$ cat config.mk
export PLATFORM = asap7
export DESIGN_NAME = gold_spreader_flat
export DESIGN_NICKNAME = d
export VERILOG_FILES = /design/src/rtl/gold_pkg.sv /design/src/rtl/axistream_if.sv /design/src/rtl/gold_lfsr.sv /design/src/rtl/gold_spreader.sv /design/src/flat_wrapper.sv
export SDC_FILE = /design/constraint.sdc
export NUM_CORES = 1
export LEC_CHECK = 0
export BUFFER_PORTS_ARGS = -buffer_cell BUFx2_ASAP7_75t_R
export CELL_PAD_IN_SITES_DETAIL_PLACEMENT = 0
export CELL_PAD_IN_SITES_GLOBAL_PLACEMENT = 2
export CORE_MARGIN = 1
export CORE_UTILIZATION = 44
export CORNER = WC
export DETAILED_ROUTE_END_ITERATION = 7
export GPL_TIMING_DRIVEN = 0
export PLACE_DENSITY = 0.89
export RECOVER_POWER = 25
export SKIP_CTS_REPAIR_TIMING = 1
export SYNTH_ARGS = -nofsm -noshare
export SYNTH_HDL_FRONTEND = slang
export SYNTH_HIERARCHICAL = 1
export SYNTH_MINIMUM_KEEP_SIZE = 0
export SYNTH_SLANG_ARGS = --single-unit
$ cat constraint.sdc
# times in ps, capacitances in fF
create_clock -name s_axis_aclk -period 1380 [get_ports s_axis_aclk]
set_input_delay 414 -clock s_axis_aclk [delete_from_list [all_inputs] [get_ports s_axis_aclk]]
set_output_delay 414 -clock s_axis_aclk [all_outputs]
set_load 5 [all_outputs]
$ cat src/rtl/gold_pkg.sv
// Shared types and Gold-code generator constants for the chip spreader.
// Tap masks list the polynomial terms below x^N (bit k set for each x^k term, bit 0 always set).
package gold_pkg;

    typedef enum logic {
        ST_IDLE   = 1'b0,
        ST_SPREAD = 1'b1
    } gold_state_e;

    localparam int MAX_N = 10;

    // Preferred pairs: A = sparse m-sequence, B = its partner.
    localparam logic [MAX_N-1:0] TAPS_A_N5  = 10'h005;  // x5+x2+1
    localparam logic [MAX_N-1:0] TAPS_B_N5  = 10'h01D;  // x5+x4+x3+x2+1
    localparam logic [MAX_N-1:0] TAPS_A_N6  = 10'h003;  // x6+x+1
    localparam logic [MAX_N-1:0] TAPS_B_N6  = 10'h027;  // x6+x5+x2+x+1
    localparam logic [MAX_N-1:0] TAPS_A_N7  = 10'h009;  // x7+x3+1
    localparam logic [MAX_N-1:0] TAPS_B_N7  = 10'h00F;  // x7+x3+x2+x+1
    localparam logic [MAX_N-1:0] TAPS_A_N9  = 10'h011;  // x9+x4+1
    localparam logic [MAX_N-1:0] TAPS_B_N9  = 10'h059;  // x9+x6+x4+x3+1
    localparam logic [MAX_N-1:0] TAPS_A_N10 = 10'h009;  // x10+x3+1
    localparam logic [MAX_N-1:0] TAPS_B_N10 = 10'h10D;  // x10+x8+x3+x2+1

    function automatic bit legal_n(input int n);
        return (n == 5) || (n == 6) || (n == 7) || (n == 9) || (n == 10);
    endfunction

    function automatic logic [MAX_N-1:0] lookup_taps(input int n, input logic sel_b);
        logic [MAX_N-1:0] taps;
        taps = '0;
        case (n)
            5:       taps = sel_b ? TAPS_B_N5  : TAPS_A_N5;
            6:       taps = sel_b ? TAPS_B_N6  : TAPS_A_N6;
            7:       taps = sel_b ? TAPS_B_N7  : TAPS_A_N7;
            9:       taps = sel_b ? TAPS_B_N9  : TAPS_A_N9;
            10:      taps = sel_b ? TAPS_B_N10 : TAPS_A_N10;
            default: taps = '0;
        endcase
        return taps;
    endfunction

endpackage

$ cat src/rtl/axistream_if.sv
// Minimal AXI-Stream bundle: a word transfers on a cycle where tvalid and tready are both high;
// the master holds tdata/tvalid stable until that cycle, tready may change freely.
interface axistream_if #(
    parameter int DWIDTH = 13
) ();
    logic [DWIDTH-1:0] tdata;
    logic              tvalid;
    logic              tready;

    modport master (output tdata, output tvalid, input tready);
    modport slave  (input tdata, input tvalid, output tready);
endinterface

$ cat src/rtl/gold_lfsr.sv
// Fibonacci LFSR shifting right; bit 0 is the output, feedback enters at bit N-1.
// load has priority over advance so a reload on the last chip wins over the shift.
module gold_lfsr #(
    parameter int             N    = 5,
    parameter logic [N-1:0]   TAPS = '1
) (
    input  logic         s_axis_aclk,
    input  logic         aresetn,
    input  logic         load,
    input  logic [N-1:0] seed,
    input  logic         advance,
    output logic [N-1:0] state
);

    logic feedback;

    assign feedback = ^(state & TAPS);

    always_ff @(posedge s_axis_aclk or negedge aresetn) begin
        if (!aresetn) begin
            state <= '0;
        end else if (load) begin
            state <= seed;
        end else if (advance) begin
            state <= {feedback, state[N-1:1]};
        end
    end

endmodule

$ cat src/rtl/gold_spreader.sv
// Gold-code DSSS spreader: each data bit (LSB first) is XORed onto one full Gold code period,
// one chip per strobe cycle, with back-to-back words producing a gap-free chip stream.
module gold_spreader
    import gold_pkg::*;
#(
    parameter int SYS_CLK   = 100,
    parameter int N         = 5,
    parameter int DATA_BITS = 8
) (
    input  logic        s_axis_aclk,
    input  logic        aresetn,
    input  logic        strobe,
    axistream_if.slave  s_axis,
    output logic        phase_out,
    output logic        chip_valid,
    output logic        busy,
    output gold_state_e dbg_state
);

    localparam int L  = (1 << N) - 1;
    localparam int BW = $clog2(DATA_BITS + 1);
    localparam logic [MAX_N-1:0] TAPS_A_ALL = lookup_taps(N, 1'b0);
    localparam logic [MAX_N-1:0] TAPS_B_ALL = lookup_taps(N, 1'b1);
    localparam logic [N-1:0]     TAPS_A     = TAPS_A_ALL[N-1:0];
    localparam logic [N-1:0]     TAPS_B     = TAPS_B_ALL[N-1:0];

    if (!legal_n(N)) begin : g_bad_n
        $error("gold_spreader: N=%0d unsupported (use 5, 6, 7, 9 or 10)", N);
    end
    if (DATA_BITS < 1 || DATA_BITS > 32) begin : g_bad_data_bits
        $error("gold_spreader: DATA_BITS=%0d outside 1..32", DATA_BITS);
    end
    if (SYS_CLK <= 0) begin : g_bad_sys_clk
        $error("gold_spreader: SYS_CLK=%0d must be positive", SYS_CLK);
    end

    gold_state_e          state, state_nxt;
    logic [N-1:0]         chip_cnt;
    logic [BW-1:0]        bit_cnt;
    logic [DATA_BITS-1:0] data_q;
    logic [N-1:0]         idx_q;
    logic [N-1:0]         a_state, b_state;
    logic [N-1:0]         seed_b;
    logic                 advance, last_chip, last_bit, word_end;
    logic                 accept, reload, chip;

    assign advance   = (state == ST_SPREAD) && strobe;
    assign last_chip = (chip_cnt == N'(L - 1));
    assign last_bit  = (bit_cnt == BW'(DATA_BITS - 1));
    assign word_end  = advance && last_chip && last_bit;

    // Accept in IDLE, or on the very last chip so the next word follows without a gap.
    assign s_axis.tready = (state == ST_IDLE) || word_end;
    assign accept        = s_axis.tvalid && s_axis.tready;
    assign reload        = accept || (advance && last_chip);
    assign seed_b        = accept ? s_axis.tdata[N+DATA_BITS-1:DATA_BITS] : idx_q;

    // data_q shifts right at each bit boundary, so bit 0 is always the bit being spread.
    assign chip = a_state[0] ^ b_state[0] ^ data_q[0];

    gold_lfsr #(.N(N), .TAPS(TAPS_A)) u_lfsr_a (
        .s_axis_aclk (s_axis_aclk),
        .aresetn     (aresetn),
        .load        (reload),
        .seed        ({N{1'b1}}),
        .advance     (advance),
        .state       (a_state)
    );

    gold_lfsr #(.N(N), .TAPS(TAPS_B)) u_lfsr_b (
        .s_axis_aclk (s_axis_aclk),
        .aresetn     (aresetn),
        .load        (reload),
        .seed        (seed_b),
        .advance     (advance),
        .state       (b_state)
    );

    always_ff @(posedge s_axis_aclk or negedge aresetn) begin
        if (!aresetn) begin
            state      <= ST_IDLE;
            chip_cnt   <= '0;
            bit_cnt    <= '0;
            data_q     <= '0;
            idx_q      <= '0;
            phase_out  <= 1'b0;
            chip_valid <= 1'b0;
        end else begin
            state      <= state_nxt;
            chip_valid <= advance;
            if (advance) begin
                phase_out <= chip;
            end
            if (accept) begin
                data_q   <= s_axis.tdata[DATA_BITS-1:0];
                idx_q    <= s_axis.tdata[N+DATA_BITS-1:DATA_BITS];
                chip_cnt <= '0;
                bit_cnt  <= '0;
            end else if (advance) begin
                if (last_chip) begin
                    chip_cnt <= '0;
                    bit_cnt  <= bit_cnt + 1'b1;
                    data_q   <= data_q >> 1;
                end else begin
                    chip_cnt <= chip_cnt + 1'b1;
                end
            end
        end
    end

    always_comb begin
        state_nxt = state;
        case (state)
            ST_IDLE:   if (accept) state_nxt = ST_SPREAD;
            ST_SPREAD: if (word_end && !accept) state_nxt = ST_IDLE;
            default:   state_nxt = ST_IDLE;
        endcase
    end

    assign busy      = (state == ST_SPREAD);
    assign dbg_state = state;

endmodule

$ cat src/flat_wrapper.sv
// flat-port wrapper written by rule: the top's interface ports become plain ports
module gold_spreader_flat import gold_pkg::*;
#(
    parameter int SYS_CLK   = 100,
    parameter int N         = 5,
    parameter int DATA_BITS = 8
)
  (s_axis_aclk, aresetn, strobe, phase_out, chip_valid, busy, dbg_state, s_axis_tdata, s_axis_tvalid, s_axis_tready);
  axistream_if #(.DWIDTH((N + DATA_BITS))) s_axis_i ();
  input  logic s_axis_aclk;
  input  logic aresetn;
  input  logic strobe;
  output logic phase_out;
  output logic chip_valid;
  output logic busy;
  output gold_state_e dbg_state;
  input wire logic [$bits(s_axis_i.tdata)-1:0] s_axis_tdata;
  input wire logic [$bits(s_axis_i.tvalid)-1:0] s_axis_tvalid;
  output wire logic [$bits(s_axis_i.tready)-1:0] s_axis_tready;
  assign s_axis_i.tdata = s_axis_tdata;
  assign s_axis_i.tvalid = s_axis_tvalid;
  assign s_axis_tready = s_axis_i.tready;
  gold_spreader #(.SYS_CLK(SYS_CLK), .N(N), .DATA_BITS(DATA_BITS)) u_core (.s_axis_aclk(s_axis_aclk), .aresetn(aresetn), .strobe(strobe), .s_axis(s_axis_i), .phase_out(phase_out), .chip_valid(chip_valid), .busy(busy), .dbg_state(dbg_state));
endmodule
# Yosys cells after proc, flatten, opt, wreduce, memory -nomap -nowiden
# Index checks and enable logic that the tools add are counted.
# word_totals
ff_bits,35
latchBits,0
ramBits,0
romBits,0
output_inout_bits,5
mem_count,0
# classes
addsub,2
n_mul,0
div,0
order_cmp,0
n_eq_ne,2
shifts,0
mux,17
bitwise_logic,3
n_reduce_logical,14
# op_table
cell,count
$mux W5,8
$mux W8,3
$mux W4,3
$reduce_xor A5 Y1,2
$reduce_bool A2 Y1,3
$add A5 B1 Y5 const B,1
$eq A5 B5 Y1 const B,1
$logic_and A1 B1 Y1,5
$add A4 B1 Y4 const B,1
$eq A4 B3 Y1 const B,1
$logic_or A1 B1 Y1,2
$mux W1,2
$pmux W1 S2,1
$reduce_and A2 Y1,1
$xor A1 B1 Y1,2
$logic_not A1 Y1,1
$not A1 Y1,1

# Logic depth before layout (Yosys ltp)
# Gate-level depths: netlist of run 1.
# depth
word_depth,9
ltp_mapped,7
depth_no_buf,7

# Modules after synthesis
# Netlist of run 1, hierarchy kept.
# modules_own_cells
module,instances,cells_per_inst,area_per_inst_um2,seq_area_each_um2
gold_spreader,1,140,21.608,9.477
gold_lfsr at u_core.u_lfsr_b,1,31,4.491,1.895
gold_lfsr at u_core.u_lfsr_a,1,29,4.082,1.895

# Least setup slack after synthesis of run 1
# Ideal clock, no wire load.
# synth_path
kind,in2out
startpoint,in strobe
endpoint,out s_axis_tready
t_arrival_ps,543.7
slack_ps,422.3
stages,4
path_buffers,2
cell_sequence,BUFx6f -> AND3x1 -> AO21x1 -> BUFx2
# synth_between
elab_chain_len,4
# synth_rtl
element,line,text
"start, declared",flat_wrapper.sv:12,input logic strobe;
$logic_and A1 B1 Y1,gold_spreader.sv:47,assign advance = (state == ST_SPREAD) && strobe;
$logic_and A1 B1 Y1 (2 in a row),gold_spreader.sv:50,assign word_end = advance && last_chip && last_bit;
$logic_or A1 B1 Y1,gold_spreader.sv:53,assign s_axis.tready = (state == ST_IDLE) || word_end;
"end, declared",flat_wrapper.sv:19,output wire logic [$bits(s_axis_i.tready)-1:0] s_axis_tready;
# Every way passes these cells.

# Final worst setup path of run 1
# Ends and elaborated chain as after synthesis.

==> metrics.md, run 1 <==
| Metric | Value |
|---|---|
| Post-Route WL | approximately 500 µm |
| DIE HEIGHT | 10.3 µm |
| Final Wtd Congestion | 0.546 |
| Status | finished clean |
| Top cells by area, synth | DFFASRHQNx1 (44%), AO31x2 (7.7%), NAND2x1 (7.5%), OA21x2 (5.4%), INVx1 (3.8%) |
| CTS max path bufs | 2 |
| Max rail drop VDD | 640 µV |
| Synth-to-Final Area Change | 19.2% |
| Fraction of final layout cells sized beyond drive strength 1 | 0.381 |
| Crit start category | primary input |
| Die Area | between 100 and 150 µm² |
| # DRC | 0 |
| Post-DR vias/cell | 5.98 |
| Pins Over Slew Limit | 0 |
| Worst Tran Pin Value | 236 ps |
| Setup violators final | 0 |
| Congestion Overflow GR | 0 |
| Core area | 66.5 µm² |
| NumNets Final | 281 |
| Initial Util | 0.454 |
| Root Driver | BUFx2 |
| Yosys Warn Count | 35 |
| WL M3 | 253 µm |
| FF+latch area | 13.3 µm² |
| Critical path required time | 966 ps |
| Worst hold stages | 2 |
| Post-DP HPWL | 366 µm |
| Crit. End Element | output pin |
| Post-layout min period | 994 ps |
| Final ANT Viol Nets | 0 |
| Post-Syn Area | 30.2 µm² |
| Yosys cell types | 35 |
| Cell taking the most area after synthesis | DFFASRHQNx1 |
| Hold Path Class | reg -> reg |
| Period utilization | 0.720 |
| Critical path peak fanout | 8 |
| Mapped Cells | 200 |
| I/O pins | 22 |
| Worst EP arrival | slightly below 600 ps |
| Synthesized area per cell | 0.151 µm² |
| Row count | 30 |
| Fill cells | approximately 380 |
| Skew-Pair Late Insertion Delay | 77 ps |
| Total CTS buffers | 5 |
| Clock Sink Count | 35 |
| Synth top area share | 0.440 |
| Yosys reg bits | 35 |
| DRT iter0 DRCs | 13 |
| Hold Slack | approximately 100 ps |
| Die Width | 10.3 µm |
| F_max | 1.01 GHz |
| Routed vias | 1943 |
| First-pass GRT wire length | 815 µm |
| Clock skew | 7.58 ps |
| Synth async-reset ratio | 1.00 |
| WL M2 | 198 µm |
| Primary FF master, synth | DFFASRHQNx1 |
| Initial DRT Pass Iterations | 3 |
| Hold endpoint | u_core/data_q[7] |
| GRT Util Overall | 0.0588 |
| Hold wc startpoint | u_core/data_q[7] |
| Sequential fraction of the synthesis area | 0.440 |
| WL/cell | between 1.5 and 2 µm |
| Setup TNS | 0 ps |
| M4 wire len | 32 µm |
| Clock transition at path regs | between 50 and 60 ps |
| H-tree depth | 2 |
| Most frequent cells after synthesis | DFFASRHQNx1 (35), INVx1 (26), NAND2x1 (26) |
| CTS tree | done |
| R2R Setup Slk | 792 ps |
| Area of the multi-input gates | 14.1 µm² |
| Fin. Hold Viols | 0 |
| N_diodes | 0 |
| Largest net degree at the start of global routing | 36 |
| Slew HR | 0.261 |
| R2r worst-path depth | 7 |
| Pwr Total | 110 µW |
| Pwr dens | 3070 nW/µm² |
| Crit Path Category | in -> out |
| Worst r2r src | u_core/chip_cnt[1] |
| Number of global-route vias before repair | 1803 |
| RSZ-0062 raised after global routing | no |
| Leak | ~360 nW |
| Top-count cell post-synth | DFFASRHQNx1 |
| RR Endpoint | u_core/u_lfsr_a/state[3] |
| Max Cap Viol | 0 |
| I/O Buffers | 20 |
[area by class of cell]
| class | count | share of cell area |
|---|---|---|
| tie | 40 | 0.0486 |
| inverter | 30 | 0.0385 |
| sequential | 35 | 0.369 |
| multi-input combinational | 120 | 0.392 |
| clock buffer | 8 | 0.0271 |
| buffer | 12 | 0.0357 |
| timing repair buffer | 20 | 0.0405 |
| tap | 60 | 0.0486 |
[report_power, final]
part / leakage (nW) / switching [mW] / internal (mW)
logic: 251 / 0.0191 / 0.0276
clock network: 17.4 / 0.00788 / 0.0100
registers: 92.0 / 0.00847 / 0.0371
total: 360 / 0.0354 / 0.0747
[worst max path at each step]
| stage | cells after the start | to | slack (ps) | from |
|---|---|---|---|---|
| 4_1_cts | 5 | s_axis_tready | 386 | strobe |
| 5_1_grt | 5 | s_axis_tready | 377 | strobe |
| 3_5_place_dp | 5 | s_axis_tready | 387 | strobe |
| 2_1_floorplan | 4 | s_axis_tready | 422 | strobe |
| 6_report | 5 | s_axis_tready | 386 | strobe |
| 3_3_place_gp | 5 | s_axis_tready | 386 | strobe |
[metal layers]
layer | global-route usage | part of all wire
M2 | 0.124 | 0.40
M3 | 0.119 | 0.51
M4 | 0.0243 | 0.064
M5 | 0.0191 | 0.026
M6 | 0 | 0
M7 | 0 | 0
[critical path: stages]
cell    delay, ps
BUFx6f         22
AND3x1         36
AO21x1         29
BUFx2          33
BUFx2          44
[cells in the final DEF, fill, tap and decap left out]
cell         count
BUFx4f           2
BUFx2           29
AND5x2           1
OA211x2          9
OR3x1            9
AND2x2           2
NOR2x1           2
INVx3            1
BUFx10           3
AO31x2          10
XNOR2x2          3
NOR2x2           1
INVx1           26
AOI221x1         1
OA21x2          16
OR5x1            1
NAND2x1         26
AND3x1           8
AO21x2           8
AND5x1           1
AO21x1           5
OR4x2            2
OA221x2          1
AOI21x1          3
OR2x2            1
INVx2            3
BUFx6f           4
AO22x2           1
XOR2x2           2
OAI21x1          2
OR4x1            1
DFFASRHQNx1     35
XNOR2x1          2
TIEHIx1         40
NOR3x1           2
BUFx3            2
[through the flow]
| step | setup WS, ps | std cells | instance area, µm² | utilization |
|---|---|---|---|---|
| after global routing | 377 | 325 | 36.0 | 0.541 |
| after global placement | 386 | 317 | 35.0 | 0.527 |
| final | 386 | 325 | 36.0 | 0.541 |
| after floorplan | 422 | 237 | 31.8 | - |
| after CTS | 386 | 325 | 36.0 | 0.541 |
| after detailed placement | 387 | 317 | 35.0 | 0.527 |
[state kept, by name, summed over array words and instances, names as in the netlist]
| signal | count |
|---|---|
| u_core/idx_q | 5 |
| u_core/data_q | 8 |
| u_core/chip_cnt | 5 |
| u_core/busy | 1 |
| u_core/bit_cnt | 4 |
| u_core/chip_valid | 1 |
| u_core/phase_out | 1 |
| u_core/u_lfsr_b/state | 5 |
| u_core/u_lfsr_a/state | 5 |
[logic make-up (layout without fill, tap and decap cells)]
logic type,count (synthesis),in the layout,synth area share
AOI/OAI and AO/OA,56,56,0.246
DFF,35,35,0.440
buffers and inverters,42,70,0.0884
other,3,40,0.00435
xor gates and xnor gates,7,7,0.0382
and+or+nand+nor,57,57,0.183
No activity file was read; power rests on OpenSTA's default activity.
==> run 2: changes to the inputs <==
Settings changed: CORE_UTILIZATION 44 to 37, PLACE_DENSITY 0.89 to 0.8.
Clock period 1380 ps to 870 ps, I/O delays scaled along.
==> run 2 against run 1 <==
Hold slack gained 0.96 ps; via count shrank 0.77%; clock skew shrank 0.17 ps; first-iteration DRC count rose to 3.2 times the previous value; sequential power is 58% higher; global-route usage is 0.68 points lower; setup slack got worse by 210 ps; critical endpoint unchanged; highest routed layer unchanged.
==> metrics.md, run 2 (synthesis results as in run 1) <==
| Metric | Value |
|---|---|
| Crit. End Element | output pin |
| H-tree depth | 2 (unchanged) |
| Row count | 33 (+10%) |
| Biggest register | u_core/data_q |
| M4 wire len | 30 µm (-6.3%) |
| Clock skew | 7.41 ps (-0.169 ps) |
| Congestion Overflow GR | 0 (unchanged) |
| Post-DP HPWL | 354 µm (-3.3%) |
| NumNets Final | 281 (unchanged) |
| Clock transition at path regs | 52 ps (about the same) |
| Core area | 79.9 µm² (+20%) |
| Period utilization | 0.795 |
| Largest net degree at the start of global routing | 36 (unchanged) |
| Max reg flops | 8 (unchanged) |
| Final Wtd Congestion | 0.534 (-2.2%) |
| Die Area | 122 µm² (+15%) |
| Slew HR | 0.257 (-0.00478) |
| Pwr dens | 4750 nW/µm² (+55%) |
| I/O Buffers | 20 (unchanged) |
| First-pass GRT wire length | 817 µm (+0.25%) |
| Setup violators final | 0 (unchanged) |
| Die Width | 11.0 µm (+7.3%) |
| N_diodes | 0 (unchanged) |
| NetSw | 56.1 µW (+58%) |
| F_max | 1.45 GHz |
| Post-layout min period | 691 ps |
| WL M2 | 216 µm (+9.1%) |
| Critical path required time | 609 ps (-357 ps) |
| CTS max path bufs | 2 (unchanged) |
| GRT Util Overall | 0.0520 (-0.00679) |
| Status | finished clean |
| I/O pins | 22 (unchanged) |
| Crit Path Category | reg -> out |
| Post-Layout Cell Count | 331 (+1.8%) |
| Most common cell after layout, fill and taps aside | TIEHIx1 |
| Worst EP arrival | 430 ps (-150 ps) |
| Switching Fraction | 0.329 (+0.00795) |
| Clk pwr share | 0.145 (-0.017) |
| Post-DR vias/cell | 5.82 (-2.6%) |
| Root Driver | BUFx2 |
| Cell Int Power | 114 µW (+53%) |
| M3 usage | 0.100 (-0.0193) |
| Synth-to-Final Area Change | 19.3% (about the same) |
| WL/cell | 1.51 µm (-1.4%) |
| GRT M4 Usage | 0.0214 (-0.00297) |
| Fraction of final layout cells sized beyond drive strength 1 | 0.381 (unchanged) |
| Fill cells | 439 (+16%) |
| Commonest non-fill, non-tap cells in the layout | TIEHIx1 (40), DFFASRHQNx1 (35), BUFx2 (29) |
| Flop pwr share | 0.423 (+0.010) |
| Fin. Hold Viols | 0 (unchanged) |
| Post-Route WL | 499 µm (+0.40%) |
| WL M3 | 242 µm (-4.3%) |
| Final ANT Viol Nets | 0 (unchanged) |
| Skew-Pair Late Insertion Delay | 79 ps (about the same) |
| Gr busiest metal | M2 |
| Max rail drop VDD | 1030 µV (+61%) |
| Dpl cells | 323 (+1.9%) |
| Worst Tran Pin Value | 238 ps (+1.53 ps) |
| Total CTS buffers | 5 (unchanged) |
| Pins Over Slew Limit | 0 (unchanged) |
| DIE HEIGHT | 11.0 µm (+7.3%) |
| Number of global-route vias before repair | 1770 (-1.8%) |
| Leak | 356 nW (-1.1%) |
| DRT iter0 DRCs | 41 (+28) |
| RSZ-0062 raised after global routing | no |
| Setup TNS | 0 ps (unchanged) |
| Crit start category | register |
| Comb pwr share | 0.432 (+0.007) |
| CTS tree | done |
| Final WS setup | 179 ps (-207 ps) |
| M2 usage | 0.119 (-0.00573) |
| Pre-CTS WS | 183 ps (-204 ps) |
| # DRC | 0 (unchanged) |
| Initial Util | 0.378 (-0.0761) |
| Routed vias | 1928 (-0.77%) |
| Hold Path Class | reg -> reg |
| Initial DRT Pass Iterations | 2 (-1) |
| Max Cap Viol | 0 (unchanged) |
| Critical path peak fanout | 6 (-2) |
| Clock Sink Count | 35 (unchanged) |
==> run 2: changes by cell type in the layout (fill, tap and decap cells not counted), sizes merged <==
cell  change
INV       +1
BUF       -1
==> run 2: final timing paths <==
check / from / end / slack, ps / cells after the start
min in group asynchronous: aresetn / u_core/idx_q[3] / 220 / 1
worst max register to register: u_core/chip_cnt[2] / u_core/u_lfsr_a/state[0] / 291 / 7
worst max-delay path: u_core/chip_cnt[1] / s_axis_tready / 179 / 5
max in group asynchronous: aresetn / u_core/phase_out / 594 / 1
worst min-delay path: u_core/data_q[7] / u_core/data_q[7] / 102 / 2
worst min register to register: u_core/data_q[7] / u_core/data_q[7] / 102 / 2
==> run 2: layout make-up <==
cell class,instances,area [µm²],area share
tie cells,40,1.75,0.0486
plain buffers,12,1.28,0.0356
well taps,66,1.92,0.0535
inverters,30,1.39,0.0385
clock inverters,1,0.0729,0.00203
flip-flops and latches,35,13.3,0.369
clock buffers,7,0.744,0.0207
multi-input cells,120,14.1,0.392
repair buffers,20,1.46,0.0405
==> run 2: power by group through the flow <==
stage	clock network, mW	registers (mW)	logic (mW)
floorplan	0	0.0720	0.0674
global placement	0	0.0736	0.0738
detailed placement	0	0.0735	0.0739
CTS	0.0254	0.0724	0.0742
global route	0.0265	0.0735	0.0775
finish	0.0247	0.0722	0.0739
==> run 2: critical path, cell delays in order (launching register included) <==
cell	delay [ps]
DFFASRHQNx1	135
NOR3x1	53
AND3x1	54
AO21x1	30
BUFx2	34
BUFx2	45
==> run 2: per-layer routing <==
metal	vias to the layer above	share of wire
M1	753	-
M2	1102	0.43
M3	61	0.48
M4	12	0.060
M5	0	0.018
M6	0	0
M7	-	0
==> run 2: per-stage QoR <==
stage	instance area (µm²)	hold slack (ps)	total power, mW	utilization
finish	36.0	102	0.171	0.451
floorplan	31.8	100	0.139	-
global route	36.0	106	0.177	0.451
global placement	35.2	105	0.147	0.440
detailed placement	35.2	104	0.147	0.440
CTS	36.0	103	0.172	0.451
==> run 3: changes to the inputs <==
Settings changed: CORE_UTILIZATION 37 to 41, PLACE_DENSITY 0.8 to 0.84.
Clock period 870 ps to 637 ps, I/O delays scaled along.
==> run 3 against run 2 <==
Routed wire length grew 1.2%; total power up 37%; sequential share of layout area grew 0.12 points; hold slack improved by 0.84 ps; setup slack worse by 160 ps; clock-buffer cell count did not move; flip-flop and latch count stayed put; core utilization increased by 5.2 points; largest power group unchanged.
==> metrics.md, run 3 (synthesis results as in run 1) <==
| Metric | Value |
|---|---|
| DRT iter0 DRCs | 67 (+63%) |
| Fraction of final layout cells sized beyond drive strength 1 | 0.381 (unchanged) |
| Pins Over Slew Limit | 0 (unchanged) |
| Biggest register | u_core/data_q |
| DIE HEIGHT | 10.6 µm (-4.1%) |
| Root Driver | BUFx2 |
| Crit start category | register |
| Worst r2r src | u_core/chip_cnt[1] |
| Post-DP HPWL | 356 µm (+0.62%) |
| Die Width | 10.6 µm (-4.1%) |
| Status | finished clean |
| Max Cap Viol | 0 (unchanged) |
| Synth-to-Final Area Change | 18.9% |
| F_max | 1.61 GHz |
| H-tree depth | 2 (unchanged) |
| GRT Util Overall | 0.0582 (+0.00617) |
| Period utilization | 0.975 |
| Core area | 71.4 µm² (-11%) |
| Max reg flops | 8 (unchanged) |
| Critical path peak fanout | 6 (unchanged) |
| Setup violators final | 0 (unchanged) |
| Crit. End Element | output pin |
| WL M2 | 222 µm (+2.8%) |
| Post-layout min period | a little over 600 ps |
| Congestion Overflow GR | 0 (unchanged) |
| Post-Route WL | 505 µm (+1.2%) |
| Setup TNS | 0 ps (unchanged) |
| CTS max path bufs | 2 (unchanged) |
| Pwr dens | 6510 nW/µm² (+37%) |
| Routed vias | 1933 (+0.26%) |
| Crit Path Category | reg -> out |
| Hold wc startpoint | u_core/data_q[7] |
| Critical path required time | 446 ps (-163 ps) |
| I/O Buffers | 20 (unchanged) |
| First-pass GRT wire length | 827 µm (+1.2%) |
| Fin. Hold Viols | 0 (unchanged) |
| Final Wtd Congestion | 0.562 (+5.2%) |
| M4 wire len | 33 µm (+10%) |
| Final ANT Viol Nets | 0 (unchanged) |
| CTS tree | done |
| Worst setup path start | u_core/chip_cnt[1] |
| NumNets Final | 281 (unchanged) |
| Initial DRT Pass Iterations | 2 (unchanged) |
| Commonest non-fill, non-tap cells in the layout | TIEHIx1 (40), DFFASRHQNx1 (35), BUFx2 (29) |
| I/O pins | 22 (unchanged) |
| # DRC | 0 (unchanged) |
| Post-DR vias/cell | 5.91 (+1.5%) |
| RSZ-0062 raised after global routing | no |
| Placed cell area | 35.1 µm² (-0.33%) |
| Final instance area | 35.9 µm² (-0.32%) |
| Largest net degree at the start of global routing | 36 (unchanged) |
| Row count | 31 (-6.1%) |
| Die Area | 112 µm² (-8.0%) |
| Initial Util | 0.423 (+0.0447) |
| Worst EP arrival | 430 ps (about the same) |
| Total CTS buffers | 5 (unchanged) |
| Clock Sink Count | 35 (unchanged) |
| Max rail drop VDD | 1730 µV (+68%) |
| Most common cell after layout, fill and taps aside | TIEHIx1 |
| Clock skew | 8.89 ps (+1.48 ps) |
| Hold Path Class | reg -> reg |
| Skew-Pair Late Insertion Delay | 79 ps (about the same) |
| WL M3 | 240 µm (-0.83%) |
| Leak | 356 nW (unchanged) |
| Worst Tran Pin Value | 242 ps (+4.39 ps) |
| Clock transition at path regs | 57 ps (+5 ps) |
| Slew HR | 0.243 (-0.0137) |
| N_diodes | 0 (unchanged) |
| Number of global-route vias before repair | 1837 (+3.8%) |
| WL/cell | 1.54 µm (+2.4%) |
## run 3: routing by layer
layer  vias up  global-route usage  part of all wire
M7           -                   0                 0
M1         753                   -                 -
M4          14              0.0226             0.065
M2        1097               0.136              0.44
M3          69               0.111              0.48
M5           0              0.0141             0.018
M6           0                   0                 0
## run 3: final timing paths
check	end	slack (ps)	cells after the start
worst max-delay path	s_axis_tready	16	5
worst min-delay path	u_core/data_q[7]	103	2
worst max register to register	u_core/u_lfsr_a/state[0]	55	7
worst min register to register	u_core/data_q[7]	103	2
max in group asynchronous	u_core/bit_cnt[3]	428	1
min in group asynchronous	u_core/idx_q[3]	152	1
## run 3: where the power goes
part           switching [mW]  total [mW]  internal (mW)
clock network          0.0178      0.0339         0.0161
registers              0.0187      0.0990         0.0803
logic                  0.0407       0.101         0.0598
## run 3: worst max-delay path, stage by stage, from the launching register on
cell,delay [ps]
DFFASRHQNx1,136
NOR3x1,53
AND3x1,53
AO21x1,29
BUFx2,33
BUFx2,45
## run 3: cell type report
cell class	count	area [µm²]
buffer	12	1.28
clock buffer	7	0.744
clock inverter	1	0.0729
fill	421	35.5
inverter	30	1.39
multi-input combinational	120	14.1
sequential	35	13.3
tap	62	1.81
tie	40	1.75
timing repair buffer	20	1.46
## run 3: stage by stage
stage | total power, mW | utilization | setup WS, ps | instances | hold slack [ps]
floorplan | 0.190 | - | 85.9 | 237 | 100
global placement | 0.201 | 0.491 | 25.5 | 319 | 103
detailed placement | 0.201 | 0.491 | 25.3 | 319 | 105
CTS | 0.235 | 0.502 | 17.2 | 327 | 105
global route | 0.242 | 0.502 | 3.59 | 327 | 109
finish | 0.234 | 0.502 | 16.2 | 327 | 103
